`config.mk`:
```
export PLATFORM = asap7
export DESIGN_NAME = ps2_key_scanner
export DESIGN_NICKNAME = d
export VERILOG_FILES = /design/src/rtl/ps2_pkg.sv /design/src/rtl/ps2_frame_rx.sv /design/src/rtl/ps2_key_scanner.sv
export SDC_FILE = /design/constraint.sdc
export NUM_CORES = 1
export LEC_CHECK = 0
export BUFFER_PORTS_ARGS = -buffer_cell BUFx2_ASAP7_75t_R
export CAP_MARGIN = 20
export CORE_UTILIZATION = 62
export CORNER = TC
export DETAILED_ROUTE_END_ITERATION = 12
export PLACE_DENSITY = 0.9
export RECOVER_POWER = 25
export SLEW_MARGIN = 0
export SYNTH_ARGS = -nofsm -noshare
export SYNTH_HDL_FRONTEND = slang
export SYNTH_SLANG_ARGS = --single-unit
```
`constraint.sdc`:
```
# times in ps, capacitances in fF
create_clock -name clk -period 340 [get_ports clk]
set_input_delay 17 -clock clk [delete_from_list [all_inputs] [get_ports clk]]
set_output_delay 17 -clock clk [all_outputs]
set_load 1 [all_outputs]
```
`src/rtl/ps2_pkg.sv`:
```
// Shared types and constants for the PS/2 receiver and key-state tracker.
package ps2_pkg;

    typedef enum logic [1:0] {
        ST_IDLE,
        ST_DATA,
        ST_PARITY,
        ST_STOP
    } frame_state_t;

    localparam logic [7:0] PS2_PREFIX_EXT = 8'hE0;
    localparam logic [7:0] PS2_PREFIX_BRK = 8'hF0;

    localparam int EVT_W        = 10;
    localparam int EVT_CODE_LSB = 0;
    localparam int EVT_EXT_BIT  = 8;
    localparam int EVT_BRK_BIT  = 9;

    typedef struct packed {
        logic       brk;
        logic       ext;
        logic [7:0] code;
    } ps2_evt_t;

endpackage

```
`src/rtl/ps2_frame_rx.sv`:
```
// PS/2 frame deserialiser: pin synchronisers, falling-edge strobe, frame FSM, resync timeout.
// Define PS2_PARITY_CHECK_EN to reject frames whose odd parity fails.
module ps2_frame_rx
    import ps2_pkg::*;
#(
    parameter int SYNC_STAGES = 3,
    parameter int TIMEOUT_CYC = 20000
) (
    input  logic       clk,
    input  logic       rst,
    input  logic       ps2_clk,
    input  logic       ps2_data,
    output logic       byte_valid,
    output logic [7:0] rx_byte,
    output logic       frame_err
);

`ifdef PS2_PARITY_CHECK_EN
    localparam bit PAR_CHECK = 1'b1;
`else
    localparam bit PAR_CHECK = 1'b0;
`endif
    localparam int TW = $clog2(TIMEOUT_CYC + 1);

    logic [SYNC_STAGES-1:0] clk_sync, data_sync;
    logic                   clk_q, fe, din;
    frame_state_t           state, state_nxt;
    logic [2:0]             bit_cnt;
    logic [7:0]             shreg;
    logic                   par_bit, timeout, stop_ok, stop_bad;
    logic [TW-1:0]          to_cnt;

    // Idle bus is high, so reset the synchronisers to 1 to avoid a false edge.
    always_ff @(posedge clk or posedge rst) begin
        if (rst) begin
            clk_sync  <= '1;
            data_sync <= '1;
            clk_q     <= 1'b1;
        end else begin
            clk_sync  <= {clk_sync[SYNC_STAGES-2:0], ps2_clk};
            data_sync <= {data_sync[SYNC_STAGES-2:0], ps2_data};
            clk_q     <= clk_sync[SYNC_STAGES-1];
        end
    end

    assign fe      = clk_q & ~clk_sync[SYNC_STAGES-1];
    assign din     = data_sync[SYNC_STAGES-1];
    assign timeout = (state != ST_IDLE) && (to_cnt == TW'(TIMEOUT_CYC));

    always_ff @(posedge clk or posedge rst) begin
        if (rst) state <= ST_IDLE;
        else     state <= state_nxt;
    end

    always_comb begin
        state_nxt = state;
        if (timeout) state_nxt = ST_IDLE;
        else if (fe) begin
            case (state)
                ST_IDLE:   if (!din) state_nxt = ST_DATA;
                ST_DATA:   if (bit_cnt == 3'd7) state_nxt = ST_PARITY;
                ST_PARITY: state_nxt = ST_STOP;
                ST_STOP:   state_nxt = ST_IDLE;
                default:   state_nxt = ST_IDLE;
            endcase
        end
    end

    always_comb begin
        stop_ok  = 1'b0;
        stop_bad = 1'b0;
        if (state == ST_STOP && fe && !timeout) begin
            stop_ok  = din && (!PAR_CHECK || (^{shreg, par_bit}));
            stop_bad = !stop_ok;
        end
    end

    always_ff @(posedge clk or posedge rst) begin
        if (rst) begin
            bit_cnt    <= '0;
            shreg      <= '0;
            par_bit    <= 1'b0;
            to_cnt     <= '0;
            byte_valid <= 1'b0;
            rx_byte    <= '0;
            frame_err  <= 1'b0;
        end else begin
            if (state == ST_IDLE || fe) to_cnt <= '0;
            else if (!timeout)          to_cnt <= to_cnt + 1'b1;
            if (state == ST_IDLE && fe && !din) bit_cnt <= '0;
            if (state == ST_DATA && fe) begin
                shreg   <= {din, shreg[7:1]};
                bit_cnt <= bit_cnt + 3'd1;
            end
            if (state == ST_PARITY && fe) par_bit <= din;
            byte_valid <= stop_ok;
            frame_err  <= stop_bad | timeout;
            if (stop_ok) rx_byte <= shreg;
        end
    end

endmodule

```
`src/rtl/ps2_key_scanner.sv`:
```
// PS/2 keyboard scanner: E0/F0 prefix decode, per-key held bits, FWFT make/break event FIFO.
// Parity enforcement follows the PS2_PARITY_CHECK_EN build option of ps2_frame_rx.
module ps2_key_scanner
    import ps2_pkg::*;
#(
    parameter int SYNC_STAGES = 3,
    parameter int TIMEOUT_CYC = 20000,
    parameter int NUM_KEYS    = 9,
    parameter logic [NUM_KEYS*9-1:0] KEY_CODES = {9'h04B, 9'h042, 9'h03B, 9'h033, 9'h022,
                                                  9'h023, 9'h01B, 9'h01C, 9'h01D},
    parameter int FIFO_DEPTH  = 8
) (
    input  logic                clk,
    input  logic                rst,
    input  logic                ps2_clk,
    input  logic                ps2_data,
    output logic [NUM_KEYS-1:0] key_down,
    output logic                evt_valid,
    output logic [EVT_W-1:0]    evt_data,
    input  logic                evt_ready,
    output logic                overflow,
    output logic                frame_err,
    output logic [7:0]          err_cnt
);

    localparam int AW = $clog2(FIFO_DEPTH);

    logic                byte_valid, is_ext, is_brk, push, pop, full, do_push;
    logic [7:0]          rx_byte;
    logic                ext_f, brk_f;
    logic [NUM_KEYS-1:0] hit;
    ps2_evt_t            new_evt;
    ps2_evt_t            mem [FIFO_DEPTH];
    logic [AW:0]         wr_ptr, rd_ptr;

    ps2_frame_rx #(
        .SYNC_STAGES (SYNC_STAGES),
        .TIMEOUT_CYC (TIMEOUT_CYC)
    ) u_rx (
        .clk        (clk),
        .rst        (rst),
        .ps2_clk    (ps2_clk),
        .ps2_data   (ps2_data),
        .byte_valid (byte_valid),
        .rx_byte    (rx_byte),
        .frame_err  (frame_err)
    );

    assign is_ext  = byte_valid && (rx_byte == PS2_PREFIX_EXT);
    assign is_brk  = byte_valid && (rx_byte == PS2_PREFIX_BRK);
    assign push    = byte_valid && !is_ext && !is_brk;
    assign new_evt = '{brk: brk_f, ext: ext_f, code: rx_byte};

    always_ff @(posedge clk or posedge rst) begin
        if (rst) begin
            ext_f <= 1'b0;
            brk_f <= 1'b0;
        end else if (frame_err || push) begin
            ext_f <= 1'b0;
            brk_f <= 1'b0;
        end else begin
            if (is_ext) ext_f <= 1'b1;
            if (is_brk) brk_f <= 1'b1;
        end
    end

    for (genvar i = 0; i < NUM_KEYS; i++) begin : g_key
        assign hit[i] = push && ({ext_f, rx_byte} == KEY_CODES[9*i +: 9]);
    end

    always_ff @(posedge clk or posedge rst) begin
        if (rst) key_down <= '0;
        else     key_down <= (key_down & ~hit) | (hit & {NUM_KEYS{!brk_f}});
    end

    // Pointers carry one extra wrap bit so full and empty are distinguishable.
    assign evt_valid = (wr_ptr != rd_ptr);
    assign full      = ((wr_ptr - rd_ptr) == (AW+1)'(FIFO_DEPTH));
    assign pop       = evt_valid && evt_ready;
    assign do_push   = push && (!full || pop);
    assign evt_data  = evt_valid ? mem[rd_ptr[AW-1:0]] : '0;

    always_ff @(posedge clk) begin
        if (do_push) mem[wr_ptr[AW-1:0]] <= new_evt;
    end

    always_ff @(posedge clk or posedge rst) begin
        if (rst) begin
            wr_ptr   <= '0;
            rd_ptr   <= '0;
            overflow <= 1'b0;
            err_cnt  <= '0;
        end else begin
            if (do_push) wr_ptr <= wr_ptr + 1'b1;
            if (pop)     rd_ptr <= rd_ptr + 1'b1;
            if (push && full && !pop) overflow <= 1'b1;
            if (frame_err && err_cnt != 8'hFF) err_cnt <= err_cnt + 8'd1;
        end
    end

endmodule
```
`asap7_excerpts/config.mk`:
```
# Some lines of asap7/config.mk
# The design's config.mk overrides what is set with ?=.
export DONT_USE_CELLS          = *x1p*_ASAP7* *xp*_ASAP7*
export DONT_USE_CELLS          += SDF* ICG*
export IO_PLACER_H             ?= M4
export IO_PLACER_V             ?= M5
export PLACE_DENSITY ?= 0.60
export MIN_ROUTING_LAYER       ?= M2
export MIN_CLK_ROUTING_LAYER   ?= M4
export MAX_ROUTING_LAYER       ?= M7
```
`asap7_excerpts/tech.lef`:
```
# Some lines of asap7/lef/asap7_tech_1x_201209.lef
LAYER M1
  TYPE ROUTING ;
  DIRECTION VERTICAL ;
  PITCH 0.036 ;
  WIDTH 0.018 ;
END M1
LAYER M2
  TYPE ROUTING ;
  DIRECTION HORIZONTAL ;
  WIDTH 0.018 ;
  PITCH 0.045 0.036 ;
END M2
LAYER M3
  TYPE ROUTING ;
  DIRECTION VERTICAL ;
  PITCH 0.036 ;
  WIDTH 0.018 ;
END M3
LAYER M4
  TYPE ROUTING ;
  DIRECTION HORIZONTAL ;
  PITCH 0.048 ;
  WIDTH 0.024 ;
END M4
LAYER M5
  TYPE ROUTING ;
  DIRECTION VERTICAL ;
  PITCH 0.048 ;
  WIDTH 0.024 ;
END M5
LAYER M6
  TYPE ROUTING ;
  DIRECTION HORIZONTAL ;
  PITCH 0.064 ;
  WIDTH 0.032 ;
END M6
LAYER M7
  TYPE ROUTING ;
  DIRECTION VERTICAL ;
  PITCH 0.064 ;
  WIDTH 0.032 ;
  TYPE ROUTING ;
  DIRECTION VERTICAL ;
END M7
# Some lines of asap7/lef/asap7sc7p5t_28_R_1x_220121a.lef
SITE asap7sc7p5t
  CLASS CORE ;
  SIZE 0.054 BY 0.270 ;
END asap7sc7p5t
```
`asap7_excerpts/setRC.tcl`:
```
# Some lines of asap7/setRC.tcl
# Resistance in kohm and capacitance in fF, per um of wire. Final timing uses extracted values instead.
set_layer_rc -layer M2 -resistance 4.62311E-02 -capacitance 1.84542E-01
set_layer_rc -layer M3 -resistance 3.63251E-02 -capacitance 1.53955E-01
set_layer_rc -layer M4 -resistance 2.03083E-02 -capacitance 1.89434E-01
set_layer_rc -layer M5 -resistance 1.93005E-02 -capacitance 1.71593E-01
set_layer_rc -layer M6 -resistance 1.18619E-02 -capacitance 1.76146E-01
set_layer_rc -layer M7 -resistance 1.25311E-02 -capacitance 1.47030E-01
set_wire_rc -signal -resistance 3.23151E-02 -capacitance 1.73323E-01
set_wire_rc -clock -resistance 5.13971E-02 -capacitance 1.44549E-01
```
`asap7_excerpts/cells.lib`:
```
/* Parts of the Liberty data used for synthesis and timing (excerpt, values as in the source).
   Cells: for some kinds of gate, the type with the most instances after synthesis of run 1. It also
   covers part of the worst setup path after layout of run 1. Some of that path's arcs have their
   delay table, with only the index points near the path's slews and loads. Further tables are
   examples, with their first few index points only. Units and nominal conditions, the same in each
   file, are given once. Other cells, attributes and tables are omitted. */
/* asap7/lib/NLDM/asap7sc7p5t_INVBUF_RVT_TT_nldm_220122.lib.gz */
library (asap7sc7p5t_INVBUF_RVT_TT_nldm_211120) {
  delay_model : table_lookup;
  capacitive_load_unit (1,ff);
  leakage_power_unit : "1pW";
  time_unit : "1ps";
  voltage_unit : "1V";
  input_threshold_pct_fall : 50;
  input_threshold_pct_rise : 50;
  nom_temperature : 25;
  nom_voltage : 0.7;
  output_threshold_pct_fall : 50;
  output_threshold_pct_rise : 50;
  slew_lower_threshold_pct_fall : 10;
  slew_lower_threshold_pct_rise : 10;
  slew_upper_threshold_pct_fall : 90;
  slew_upper_threshold_pct_rise : 90;
  operating_conditions (PVT_0P7V_25C) {
    process : 1;
    temperature : 25;
    voltage : 0.7;
  }
  lu_table_template (delay_template_7x7_x1) {
    variable_1 : input_net_transition;
    variable_2 : total_output_net_capacitance;
  }
  cell (BUFx2_ASAP7_75t_R) {
    area : 0.0729;
    pin (Y) {
      direction : output;
      function : "A";
      timing () {
        related_pin : "A";
        timing_sense : positive_unate;
        timing_type : combinational;
        cell_fall (delay_template_7x7_x1) {
          index_1 ("5, 10, 20");
          index_2 ("1.44, 2.88");
          values ( \
            "18.469, 21.5177", \
            "20.1543, 23.2247", \
            "23.8343, 26.8191" \
          );
        }
      }
    }
    pin (A) {
      direction : input;
      capacitance : 0.534279;
    }
  }
  cell (INVx1_ASAP7_75t_R) {
    area : 0.04374;
    leakage_power () {
      value : 51.1588;
    }
    pin (Y) {
      direction : output;
      function : "!A";
    }
    pin (A) {
      direction : input;
      capacitance : 0.619928;
    }
  }
}
/* asap7/lib/NLDM/asap7sc7p5t_OA_RVT_TT_nldm_211120.lib.gz */
library (asap7sc7p5t_OA_RVT_TT_nldm_211120) {
  cell (OA21x2_ASAP7_75t_R) {
    area : 0.10206;
    leakage_power () {
      value : 177.822;
    }
    pin (Y) {
      direction : output;
      function : "(A1 * B) + (A2 * B)";
    }
    pin (A1) {
      direction : input;
      capacitance : 0.554684;
    }
    pin (A2) {
      direction : input;
      capacitance : 0.584891;
    }
    pin (B) {
      direction : input;
      capacitance : 0.572654;
    }
  }
}
/* asap7/lib/NLDM/asap7sc7p5t_SEQ_RVT_TT_nldm_220123.lib */
library (asap7sc7p5t_SEQ_RVT_TT_nldm_220123) {
  power_lut_template (passive_power_template_7x1) {
    variable_1 : input_transition_time;
  }
  cell (DFFHQNx1_ASAP7_75t_R) {
    area : 0.2916;
    leakage_power () {
      value : 229.737;
    }
    pin (QN) {
      direction : output;
      function : "IQN";
    }
    pin (CLK) {
      direction : input;
      capacitance : 0.474736;
      internal_power () {
        when : "(!D * !QN)";
        fall_power (passive_power_template_7x1) {
          index_1 ("5, 10, 20");
          values ( \
            "0.573837, 0.570405, 0.564506" \
          );
        }
      }
    }
    pin (D) {
      direction : input;
      capacitance : 0.558822;
    }
    ff (IQN,IQNN) {
      clocked_on : "CLK";
      next_state : "!D";
    }
  }
}
/* asap7/lib/NLDM/asap7sc7p5t_SIMPLE_RVT_TT_nldm_211120.lib.gz */
library (asap7sc7p5t_SIMPLE_RVT_TT_nldm_211120) {
  lu_table_template (delay_template_7x7_x1) {
    variable_1 : input_net_transition;
    variable_2 : total_output_net_capacitance;
  }
  power_lut_template (power_template_7x7_x1) {
    variable_1 : input_transition_time;
    variable_2 : total_output_net_capacitance;
  }
  cell (AND2x2_ASAP7_75t_R) {
    area : 0.08748;
    leakage_power () {
      value : 149.786;
    }
    pin (Y) {
      direction : output;
      function : "(A * B)";
    }
    pin (A) {
      direction : input;
      capacitance : 0.483326;
    }
    pin (B) {
      direction : input;
      capacitance : 0.526322;
    }
  }
  cell (AND3x1_ASAP7_75t_R) {
    area : 0.08748;
    pin (Y) {
      direction : output;
      function : "(A * B * C)";
      timing () {
        related_pin : "B";
        timing_sense : positive_unate;
        timing_type : combinational;
        cell_fall (delay_template_7x7_x1) {
          index_1 ("10, 20");
          index_2 ("0.72, 1.44, 2.88");
          values ( \
            "16.3601, 19.0343, 23.9222", \
            "19.7583, 22.4385, 27.3335" \
          );
        }
      }
    }
    pin (A) {
      direction : input;
      capacitance : 0.589755;
    }
    pin (B) {
      direction : input;
      capacitance : 0.553015;
    }
    pin (C) {
      direction : input;
      capacitance : 0.55229;
    }
  }
  cell (NAND2x1_ASAP7_75t_R) {
    area : 0.08748;
    leakage_power () {
      value : 91.2355;
    }
    pin (Y) {
      direction : output;
      function : "(!A) + (!B)";
      timing () {
        related_pin : "B";
        timing_sense : negative_unate;
        timing_type : combinational;
        cell_fall (delay_template_7x7_x1) {
          index_1 ("5, 10, 20, 40");
          index_2 ("0.72, 1.44");
          values ( \
            "6.5223, 8.65977", \
            "8.14373, 10.2745", \
            "10.2158, 13.1088", \
            "12.9037, 16.8992" \
          );
        }
      }
      internal_power () {
        related_pin : "B";
        rise_power (power_template_7x7_x1) {
          index_1 ("5, 10, 20");
          index_2 ("0.72, 1.44, 2.88");
          values ( \
            "0.193895, 0.201608, 0.207855", \
            "0.186267, 0.19231, 0.1993", \
            "0.178721, 0.183319, 0.190284" \
          );
        }
      }
    }
    pin (A) {
      direction : input;
      capacitance : 0.990183;
    }
    pin (B) {
      direction : input;
      capacitance : 0.990331;
    }
  }
  cell (OR3x1_ASAP7_75t_R) {
    area : 0.08748;
    pin (Y) {
      direction : output;
      function : "(A) + (B) + (C)";
      timing () {
        related_pin : "C";
        timing_sense : positive_unate;
        timing_type : combinational;
        cell_fall (delay_template_7x7_x1) {
          index_1 ("10, 20");
          index_2 ("0.72, 1.44, 2.88");
          values ( \
            "29.074, 32.6708, 38.621", \
            "31.1625, 34.7543, 40.6799" \
          );
        }
      }
    }
    pin (A) {
      direction : input;
      capacitance : 0.591509;
    }
    pin (B) {
      direction : input;
      capacitance : 0.553062;
    }
    pin (C) {
      direction : input;
      capacitance : 0.553348;
    }
  }
}
```
Cells and area after synthesis of run 1, for the excerpt's cell types

Instances and area:

| cell                          | count | area of all instances (um2) |
|---|---|---|
| NAND2x1                       | 115   | 10.060 |
| INVx1                         | 93    | 4.068 |
| DFFHQNx1                      | 80    | 23.328 |
| OA21x2                        | 62    | 6.328 |
| AND2x2                        | 58    | 5.074 |
| OR3x1                         | 41    | 3.587 |
| BUFx2                         | 40    | 2.916 |
| AND3x1                        | 28    | 2.449 |
| types not in the excerpt (24) | 273   | 50.899 |
| all cells                     | 790   | 108.708 |

Worst setup path after layout of run 1, arc by arc

Loads are pin plus wire capacitance. Wire resistance can move a delay away from a plain table lookup.

Path kind: register to output
Launch clock arrival: 83.2 ps

Arc by arc:

| cell        | arc       | transitions  | wire delay to the input (ps) | input transition (ps) | fanout | load (fF) | cell delay (ps) |
|---|---|---|---|---|---|---|---|
| DFFASRHQNx1 | CLK -> QN | rise -> rise | 0.0                          | 15.0                  | 1      | 1.43      | 59.8 |
| BUFx6f      | A -> Y    | rise -> rise | 0.2                          | 26.1                  | 5      | 11.18     | 26.4 |
| BUFx10      | A -> Y    | rise -> rise | 3.3                          | 24.5                  | 10     | 13.23     | 29.8 |
| NAND2x1     | B -> Y    | rise -> fall | 0.8                          | 19.5                  | 1      | 0.67      | 9.9 |
| OA211x2     | C -> Y    | fall -> fall | 0.1                          | 10.9                  | 1      | 0.82      | 37.2 |
| OR3x1       | C -> Y    | fall -> fall | 0.1                          | 13.2                  | 1      | 1.57      | 33.8 |
| AND3x1      | B -> Y    | fall -> fall | 0.3                          | 18.4                  | 1      | 0.57      | 18.6 |
| BUFx2       | A -> Y    | fall -> fall | 0.0                          | 7.3                   | 1      | 1.33      | 19.0 |

Arrival time: 322.4 ps
Data required time: 323.0 ps
Path slack: 0.6 ps

==> results of run 1 <==
## power by group
| part | switching, W | leakage, nW | total (W) | internal (W) |
|---|---|---|---|---|
| sequential | 0.0000905 | 29.2 | 0.000735 | 0.000645 |
| clock | 0.000210 | 8.07 | 0.000518 | 0.000308 |
| combinational | 0.000425 | 72.1 | 0.000854 | 0.000429 |
| total | 0.000725 | 109 | 0.00211 | 0.00138 |
## layer usage
layer	vias up	GRT usage	routed length, um
M3	446	0.235	1080
M4	49	0.0213	197
M2	4006	0.236	660
M7	-	0	0
M5	0	0.0275	39
M6	0	0	0
M1	2794	-	-
## cell usage after synthesis, drive strengths merged (17+ instances only)
cell type  instances
AND2              59
AND3              28
AOI21             47
BUF               52
DFFASRHQN         73
DFFHQN            80
INV               93
NAND2            115
OA21              62
OA211             41
OR3               41
OR4               17
## path summary, 6_finish.rpt
kind,endpoint,depth (start not counted),slack [ps]
min reg2reg,u_rx.clk_sync[2],1,44
max in group asynchronous,key_down[4],6,156
max reg2reg,mem[1][9],7,15
min,overflow,5,14
max,evt_data[5],7,0.6
min in group asynchronous,u_rx.to_cnt[14],5,51
## stage by stage
stage / hold WS, ps / setup WS, ps / setup TNS [ps] / instances / util
finish: 13.6 / 0.568 / 0 / 1029 / 0.731
floorplan: 6.62 / 32.1 / 0 / 862 / -
global route: 11.2 / -9.27 / -72.3 / 1029 / 0.731
CTS: 7.38 / -0.287 / -0.287 / 1027 / 0.727
global placement: 22.4 / 18.0 / 0 / 973 / 0.681
detailed placement: 22.5 / 14.3 / 0 / 973 / 0.681
## tightest hold or removal path, stage by stage
cell and delay [ps]:
BUFx2 13, BUFx2 16, BUFx2 17, OR5x2 32
OAI21x1 13
## registers in the layout (all words and copies together), names as in the netlist
signal,cells
u_rx.shreg,8
wr_ptr,4
u_rx.clk_q,1
err_cnt,8
u_rx.clk_sync,3
brk_f,1
u_rx.frame_err,1
u_rx.data_sync,3
u_rx.to_cnt,15
ext_f,1
u_rx.bit_cnt,3
u_rx.rx_byte,8
overflow,1
mem,80
rd_ptr,4
u_rx.state,2
key_down,9
u_rx.byte_valid,1
## final cells by class
cell class / instances / area, um^2
Sequential cell: 153 / 51.0
Tap cell: 96 / 2.80
Timing Repair Buffer: 91 / 8.38
Clock buffer: 24 / 4.87
Inverter: 93 / 4.18
Multi-Input combinational cell: 491 / 49.7
Tie cell: 73 / 3.19
Clock inverter: 8 / 0.685
Fill cell: 770 / 46.0
## timing repair
| action | CTS | global route |
|---|---|---|
| hold buffers | 16 | 1 |
| gates resized for setup | 14 | 17 |
| pin swaps | 1 | 9 |
| setup endpoints to repair | 10 | 20 |
| setup buffers | 3 | 0 |
| gates cloned | 3 | 1 |
| endpoints found under the hold margin | 36 | 1 |
## kinds of logic (layout without fill, tap and decap cells)
family	count (synthesis)	in the layout
flops	153	153
other cells	1	73
simple gates	301	301
buf+inv	145	216
compound gates	171	171
xor+xnor	19	19
==> metrics, run 1 <==
power per unit of standard cell area 16900 mW/mm^2; combinational family with the most area after synthesis simple AND/OR/NAND/NOR gates; global route overflow 0; share of synthesized cell area in full adder, half adder and majority cells 0; most common cell after layout, fill and taps aside NAND2x1; sequence of cells on the critical path BUFx6f -> BUFx10 -> NAND2x1 -> OA211x2 -> OR3x1 -> AND3x1 -> BUFx2; horizontal extent of the die 15.2 um; total number of vias 7295; Std-Cell Core Area 171 um^2; start-to-end type of the worst setup path flop to output pin; Worst R2R Start rd_ptr[0]; cell with the biggest individual delay on the critical path DFFASRHQNx1; final routed wirelength across all metal layers 1.98 mm; routability cong. 0.569; Row Count 48; cell count after synthesis 790; final setup violation count 0; DRC violation total after the first TritonRoute iteration 203; commonest non-fill, non-tap cells in the layout NAND2x1 (115), INVx1 (91), DFFHQNx1 (80); crit path launch type flop; DP HPWL 1.29 mm; area leader, netlist DFFASRHQNx1; Hold Violations, Final 0; mean area per synthesized cell 0.138 um^2; wire length of the first global-routing pass 3.19 mm; PortBufs 34; post-synthesis async set-or-reset flop share 0.477; Critical path buffers and inverters 3; Max-cap violations 0; share of Yosys cell area claimed by the top area cell type 0.255; TritonCTS clock tree done; detailed-router iteration count before antenna repair 4; yosys synthesis warning count 1; max-slew violation count 0; Netlist Area Pre-Place 109 um^2; post-detailed-route via-to-cell ratio 7.09; final total power ~0.0021 W; worst clock skew 5.74 ps; Layout area overhead 14.8%; final routed DRC violation total 0; CP top delay family buffers and inverters; distinct cell type count of the synthesized netlist 32; worst skew pair latency 84 ps; maximum frequency from static timing analysis between 2000 and 3000 MHz; shortest clock period the worst path allows after layout 339 ps; I/O Pins 35; CTS clock-pin slew for the worst setup and hold paths 15 ps; Worst-Margin Slew between 200 and 300 ps; via count of the first global-routing pass 6607; area share of xor/xnor cells in the synthesized design 0.0282; total routing usage reported by global routing 0.107; unrepaired setup endpoints after global routing yes; buffer depth of the longest clock path 2; Top FF cell, synth DFFHQNx1; critical path data arrival time 322 ps; highest cell delay on the worst timing path between 50 and 60 ps; top cells by area in the synthesized netlist DFFASRHQNx1 (25%), DFFHQNx1 (21%), NAND2x1 (9.3%); Data required, critical path between 300 and 400 ps; Worst Setup SP rd_ptr[0]; number of buffers created by CTS 17; CTS HTree Levels 4; pin count of the biggest net entering global routing 43; starting density of the core 0.637; Pleak 109 nW; max-slew headroom at the worst pin 0.156; outcome finished clean; clock sink total 153; fraction of layout instances using a drive strength above 1 0.345; full die area 232 um^2; CP Max Fanout 10; wire per inst approximately 1.9 um; CP endpoint kind output pin; Post-DRT Antenna Nets 0; number of synthesized register bits between 150 and 200; final std cell area, no fill 125 um^2; total cell area at the placement stage 116 um^2; count of antenna diodes in the layout 0; CTS root buf BUFx4; die extent in y around 15 um; area share of and/or/nand/nor cells after synthesis 0.253; nets approximately 900; maximum vdd drop about 5.7 mV; sequential cell area fraction in the yosys report 0.469; type of the tightest min-delay check input pin to flop; share of the clock period used by the worst path after layout 0.998; compound-gate portion of the synthesized area 0.176; start point of the worst min-delay path evt_ready
No activity file was read; power rests on OpenSTA's default activity.
==> run 2: changes to the inputs <==
CAP_MARGIN = not set   (was 20)
SYNTH_HIERARCHICAL = 1   (was not set)
SYNTH_MINIMUM_KEEP_SIZE = 0   (was not set)
==> metrics, run 2 <==
Layout area overhead 13.2%; distinct cell type count of the synthesized netlist 42 (+31%); nets 958 (+3.6%); final setup violation count 10 (+10); Netlist Area Pre-Place 116 um^2 (+6.7%); wire per inst 2.21 um (+15%); DP HPWL 1.50 mm (+17%); worst clock skew 6.02 ps (+0.279 ps); mean area per synthesized cell 0.141 um^2 (+2.4%); I/O Pins 35 (unchanged); total cell area at the placement stage 121 um^2 (+4.0%); number of buffers created by CTS 17 (unchanged); final routed DRC violation total 0 (unchanged); failing checks setup timing; total routing usage reported by global routing 0.116 (+0.00858); PortBufs 34 (unchanged); top cells by area in the synthesized netlist DFFASRHQNx1 (24%), DFFHQNx1 (20%), AND4x1 (8.1%); share of the clock period used by the worst path after layout 1.04 (+0.0453); crit path launch type flop; critical path data arrival time 338 ps (+15 ps); commonest non-fill, non-tap cells in the layout INVx1 (111), AND4x1 (92), DFFHQNx1 (80); detailed-router iteration count before antenna repair 4 (unchanged); start point of the worst min-delay path evt_ready; global route overflow 0 (unchanged); Pleak 111 nW (+1.7%); setup TNS -112 ps (-112 ps); total length of routed M3 wires 1.24 mm (+15%); Worst Setup SP rd_ptr[1]; Largest register FFs 80 (unchanged); outcome finished with violations; maximum frequency from static timing analysis 2820 MHz (-4.3%); CP endpoint kind output pin; pin count of the biggest net entering global routing 38 (-12%); maximum vdd drop 6.55 mV (+16%); full die area 246 um^2 (+5.8%); Hold Violations, Final 0 (unchanged); starting density of the core 0.631 (-0.00534); most numerous cell types in the synthesized netlist INVx1 (113), AND4x1 (92), DFFHQNx1 (80); most frequent cell after synthesis INVx1; TritonCTS clock tree done; capture instance of the worst register-to-register path mem[6][9]; worst skew pair latency 85 ps (about the same); routability cong. 0.563 (-1.1%); total number of vias 8339 (+14%); final std cell area, no fill 131 um^2 (+5.2%); Post-DRT Antenna Nets 0 (unchanged); CTS root buf BUFx4; shortest clock period the worst path allows after layout 355 ps (+15.4 ps); highest cell delay on the worst timing path 71 ps (+11 ps); Worst-Margin Slew 250 ps (-20.4 ps); via count of the first global-routing pass 7284 (+10%); clock sink total 153 (unchanged); max-slew headroom at the worst pin 0.220 (+0.0638); CP Max Fanout 5 (-5); worst slack on hold paths 14.9 ps (+1.24 ps); CTS clock-pin slew for the worst setup and hold paths 16 ps (about the same); most common cell after layout, fill and taps aside INVx1; post-synthesis async set-or-reset flop share 0.477 (unchanged); sum of M4 wire segment lengths after detailed routing 301 um (+53%); max-slew violation count 0 (unchanged); DRC violation total after the first TritonRoute iteration 326 (+61%); Row Count 50 (+4.2%); total of fill cells in the finished design 727 (-5.6%); power per unit of standard cell area 16900 mW/mm^2 (+0.22%); die extent in y 15.7 um (+2.9%); type of the tightest min-delay check input pin to flop; fraction of layout instances using a drive strength above 1 0.308 (-0.0374); post-detailed-route via-to-cell ratio 7.83 (+10%); Setup WS post-layout -14.8 ps (-15.4 ps); Std-Cell Core Area 184 um^2 (+7.6%); sequence of cells on the critical path BUFx6f -> XOR2x1 -> OR4x2 -> OA211x2 -> BUFx3; number of cell instances on the worst register-to-register path 7 (unchanged); sequential cell area fraction in the yosys report 0.440 (-0.0294); Data required, critical path 323 ps (about the same); number of synthesized register bits 153 (unchanged); Worst R2R Start rd_ptr[1]; wire length of the first global-routing pass 3.65 mm (+15%); cell count after synthesis 823 (+4.2%); cell with the biggest individual delay on the critical path DFFASRHQNx1; area leader, netlist DFFASRHQNx1; CTS HTree Levels 4 (unchanged); Max-cap violations 0 (unchanged); count of antenna diodes in the layout 0 (unchanged); start-to-end type of the worst setup path flop to output pin; number of cells on the worst hold path 6 (+1); final total power 0.00222 W (+5.4%); final routed wirelength across all metal layers 2.36 mm (+19%); buffer depth of the longest clock path 2 (unchanged); unrepaired setup endpoints after global routing yes; terminating pin of the worst hold path rd_ptr[0]; yosys synthesis warning count 33 (+32); horizontal extent of the die 15.7 um (+2.9%); Top FF cell, synth DFFHQNx1; length of routed wiring on M2 767 um (+16%); share of Yosys cell area claimed by the top area cell type 0.239 (-0.0159); reg-to-reg slack, setup 3 ps (-12 ps)
## run 2: cell types whose count changed after synthesis, moves of 20 or more
cell / before / now
NAND2x1: 115 / 61
AND2x2: 58 / 7
INVx1: 93 / 113
AO21x2: 0 / 32
OA21x2: 62 / 29
AND4x1: 5 / 92
## run 2: critical path, delay by kind of cell (launching register included)
family | cells | cell delay [ps]
AND/OR/NAND/NOR | 1 | 54
AO/OA/AOI/OAI | 1 | 46
flip-flops | 1 | 71
buffers and inverters | 2 | 50
XOR/XNOR | 1 | 30
## run 2: kinds of logic after synthesis
group	synth area share
simple gates	0.240
other cells	0.000754
buf+inv	0.102
compound gates	0.193
xor+xnor	0.0251
flops	0.440
## run 2: through the flow
| stage | setup WS, ps | cells | util |
|---|---|---|---|
| 2_1_floorplan | 52.7 | 894 | - |
| 3_3_place_gp | 25.4 | 994 | 0.658 |
| 3_5_place_dp | 20.4 | 994 | 0.658 |
| 4_1_cts | -10.7 | 1060 | 0.709 |
| 5_1_grt | -20.9 | 1065 | 0.714 |
| 6_report | -14.8 | 1065 | 0.714 |
## run 2: what timing repair did
| item | 4_1_cts | 5_1_grt |
|---|---|---|
| resized for setup | 47 | 9 |
| gates cloned | 7 | 1 |
| hold endpoints to repair | 46 | 0 |
| setup endpoints to repair | 11 | 52 |
| setup buffers | 11 | 4 |
| hold buffers | 17 | 0 |
| pin swaps | 10 | 14 |
## run 2: cell type report
class | count | area (um^2) | area share
Timing Repair Buffer | 104 | 10.7 | 0.0818
Clock inverter | 7 | 0.685 | 0.00522
Tie cell | 73 | 3.19 | 0.0243
Clock buffer | 24 | 4.27 | 0.0326
Inverter | 116 | 5.23 | 0.0399
Sequential cell | 153 | 51.0 | 0.389
Multi-Input combinational cell | 488 | 53.2 | 0.405
Tap cell | 100 | 2.92 | 0.0222
## run 2: where the power goes
group	switching [W]	internal, W
logic	0.000503	0.000510
clock network	0.000208	0.000265
registers	0.0000829	0.000653
total	0.000793	0.00143
## run 2: how the worst max path moves through the flow
stage,end,slack (ps),cells past startpoint
floorplan,mem[2][6],53,5
global placement,mem[7][4],25,5
detailed placement,evt_data[0],20,6
CTS,evt_data[3],-11,7
global route,evt_data[3],-21,5
finish,evt_data[3],-15,5
## run 2: layer usage
layer | up-vias | share of wire | GRT usage
M1 | 3043 | - | -
M2 | 4533 | 0.33 | 0.259
M3 | 703 | 0.53 | 0.247
M4 | 60 | 0.13 | 0.0351
M5 | 0 | 0.020 | 0.0230
M6 | 0 | 0 | 0
M7 | - | 0 | 0
==> run 3: changes to the inputs <==
CORE_MARGIN = 2   (was not set)
==> metrics, run 3 (synthesis results as in run 2) <==
detailed-router iteration count before antenna repair 4 (unchanged); internal power of the cells 0.00142 W (-0.40%); total length of routed M3 wires 1.19 mm (-4.5%); Worst R2R Start rd_ptr[0]; I/O Pins 35 (unchanged); final routed wirelength across all metal layers 2.33 mm (-1.1%); final std cell area, no fill 131 um^2 (-0.50%); commonest non-fill, non-tap cells in the layout INVx1 (112), AND4x1 (92), DFFHQNx1 (80); CTS root buf BUFx4; sum of M4 wire segment lengths after detailed routing 335 um (+11%); count of antenna diodes in the layout 0 (unchanged); start point of the worst min-delay path evt_ready; failing checks setup timing; sequential cell fraction of total power 0.328 (-0.003); total of fill cells in the finished design 724 (-0.41%); DRC violation total after the first TritonRoute iteration 263 (-19%); Std-Cell Core Area 184 um^2 (unchanged); Max-cap violations 0 (unchanged); die extent in y 17.7 um (+13%); CP Max Fanout 22 (+17); total cell area at the placement stage 121 um^2 (about the same); post-detailed-route via-to-cell ratio 7.78 (-0.68%); maximum frequency from static timing analysis 2840 MHz (+0.82%); outcome finished with violations; crit path launch type flop; routability cong. 0.566 (+0.43%); net switching fraction of the power 0.360 (+0.00326); Finished Core Util 0.711 (-0.00357); Layout area overhead 12.6%; horizontal extent of the die 17.7 um (+13%); number of cells on the worst hold path 6 (unchanged); type of the tightest min-delay check input pin to flop; number of buffers created by CTS 17 (unchanged); worst clock skew 6.39 ps (+0.375 ps); TritonCTS clock tree done; unrepaired setup endpoints after global routing yes; CP endpoint kind output pin; reg-to-reg slack, setup 5 ps (+2 ps); maximum vdd drop 5.65 mV (-14%); CTS clock-pin slew for the worst setup and hold paths 18 ps (+2 ps); critical path data arrival time 335 ps (-3 ps); pin count of the biggest net entering global routing 55 (+45%); full die area 312 um^2 (+27%); Post-DRT Antenna Nets 0 (unchanged); total number of vias 8181 (-1.9%); setup TNS -56.9 ps (+55.5 ps); share of the clock period used by the worst path after layout 1.04 (-0.00845); Data required, critical path 323 ps (about the same); Row Count 50 (unchanged); max-slew violation count 0 (unchanged); PortBufs 34 (unchanged); fraction of layout instances using a drive strength above 1 0.299 (-0.00840); Worst-Margin Slew 239 ps (-10.2 ps); net switching power 0.000801 W (+1.0%); starting density of the core 0.631 (unchanged); most common cell after layout, fill and taps aside INVx1; wire length of the first global-routing pass 3.71 mm (+1.8%); clock network power share 0.259 (+0.046); clock sink total 153 (unchanged); Setup WS post-layout -12.0 ps (+2.87 ps); DP HPWL 1.52 mm (+1.1%); Largest register FFs 80 (unchanged); final routed DRC violation total 0 (unchanged); power per unit of standard cell area 17000 mW/mm^2 (+0.61%); worst skew pair latency 86 ps (about the same); Pleak 109 nW (-1.9%); Combinational Power Share 0.413 (-0.043); number of cell instances on the worst register-to-register path 7 (unchanged); terminating pin of the worst hold path rd_ptr[0]; Hold Violations, Final 0 (unchanged); buffer depth of the longest clock path 2 (unchanged); shortest clock period the worst path allows after layout 352 ps (-2.87 ps); nets 944 (-1.5%); capture instance of the worst register-to-register path mem[4][0]; via count of the first global-routing pass 7325 (+0.56%); start-to-end type of the worst setup path flop to output pin; length of routed wiring on M2 768 um (+0.13%); max-slew headroom at the worst pin 0.252 (+0.0318); total routing usage reported by global routing 0.0894 (-0.0265); wire per inst 2.21 um (+0.16%); global route overflow 0 (unchanged); CTS HTree Levels 4 (unchanged); final setup violation count 10 (unchanged)
-- run 3: cell count changes in the layout (fill, tap and decap cells not counted), moves of 2 or more --
cell,delta
CKINVDCx6p67,+2
BUFx6f,-5
INVx5,-4
NAND2x2,+2
BUFx4f,-2
INVx3,+6
BUFx3,-10
BUFx12f,-3
BUFx24,+4
INVx4,-2
BUFx10,-4
BUFx2,+5
NAND2x1,-2
-- run 3: power groups by stage --
stage | clock network, W | registers (W) | logic (W)
global route | 0.000593 | 0.000733 | 0.000955
detailed placement | 0 | 0.000744 | 0.000830
floorplan | 0 | 0.000736 | 0.000714
finish | 0.000576 | 0.000728 | 0.000919
CTS | 0.000576 | 0.000727 | 0.000903
global placement | 0 | 0.000741 | 0.000822
-- run 3: what timing repair did --
| item | CTS | global route |
|---|---|---|
| setup buffers | 3 | 0 |
| gates resized for setup | 21 | 6 |
| pin swaps | 1 | 1 |
| hold endpoints to repair | 46 | 0 |
| cloned | 5 | 0 |
| endpoints found under the setup margin | 10 | 10 |
| hold buffers | 17 | 0 |
-- run 3: area by class of cell --
type	instances	area, um^2	area share
Tap cell	100	2.92	0.0223
Inverter	116	5.15	0.0394
Clock inverter	11	1.75	0.0134
Sequential cell	153	51.0	0.391
Multi-Input combinational cell	488	53.3	0.408
Clock buffer	21	5.12	0.0392
Timing Repair Buffer	90	8.14	0.0623
Tie cell	73	3.19	0.0245
-- run 3: worst max path at each step --
| stage | slack (ps) | depth (start not counted) | startpoint | end |
|---|---|---|---|---|
| final | -12 | 6 | rd_ptr[0] | evt_data[1] |
| after CTS | -7 | 7 | rd_ptr[0] | evt_data[3] |
| after detailed placement | 26 | 5 | rd_ptr[0] | mem[0][7] |
| after floorplan | 53 | 5 | wr_ptr[0] | mem[2][6] |
| after global placement | 30 | 5 | rd_ptr[0] | mem[0][4] |
| after global routing | -18 | 6 | rd_ptr[0] | evt_data[1] |
-- run 3: worst max-delay path, stage by stage, from the launching register on --
cell	delay, ps
DFFASRHQNx1	61
BUFx6f	28
BUFx6f	28
OA211x2	36
OR3x1	32
OA211x2	37
BUFx2	21
-- run 3: stage by stage --
step | hold slack (ps) | setup WS [ps] | total power (W) | std cells
6_report | 10.6 | -12.0 | 0.00222 | 1052
5_1_grt | 7.83 | -18.2 | 0.00228 | 1052
4_1_cts | 8.87 | -6.89 | 0.00221 | 1052
3_5_place_dp | 22.5 | 26.1 | 0.00157 | 995
3_3_place_gp | 22.5 | 30.0 | 0.00156 | 995
2_1_floorplan | 6.62 | 52.7 | 0.00145 | 894
-- run 3: per-layer routing --
| metal | global-route usage | up-vias | share of wire |
|---|---|---|---|
| M7 | 0 | - | 0 |
| M3 | 0.183 | 711 | 0.51 |
| M4 | 0.0326 | 57 | 0.14 |
| M5 | 0.0177 | 0 | 0.017 |
| M2 | 0.201 | 4398 | 0.33 |
| M6 | 0 | 0 | 0 |
| M1 | - | 3015 | - |
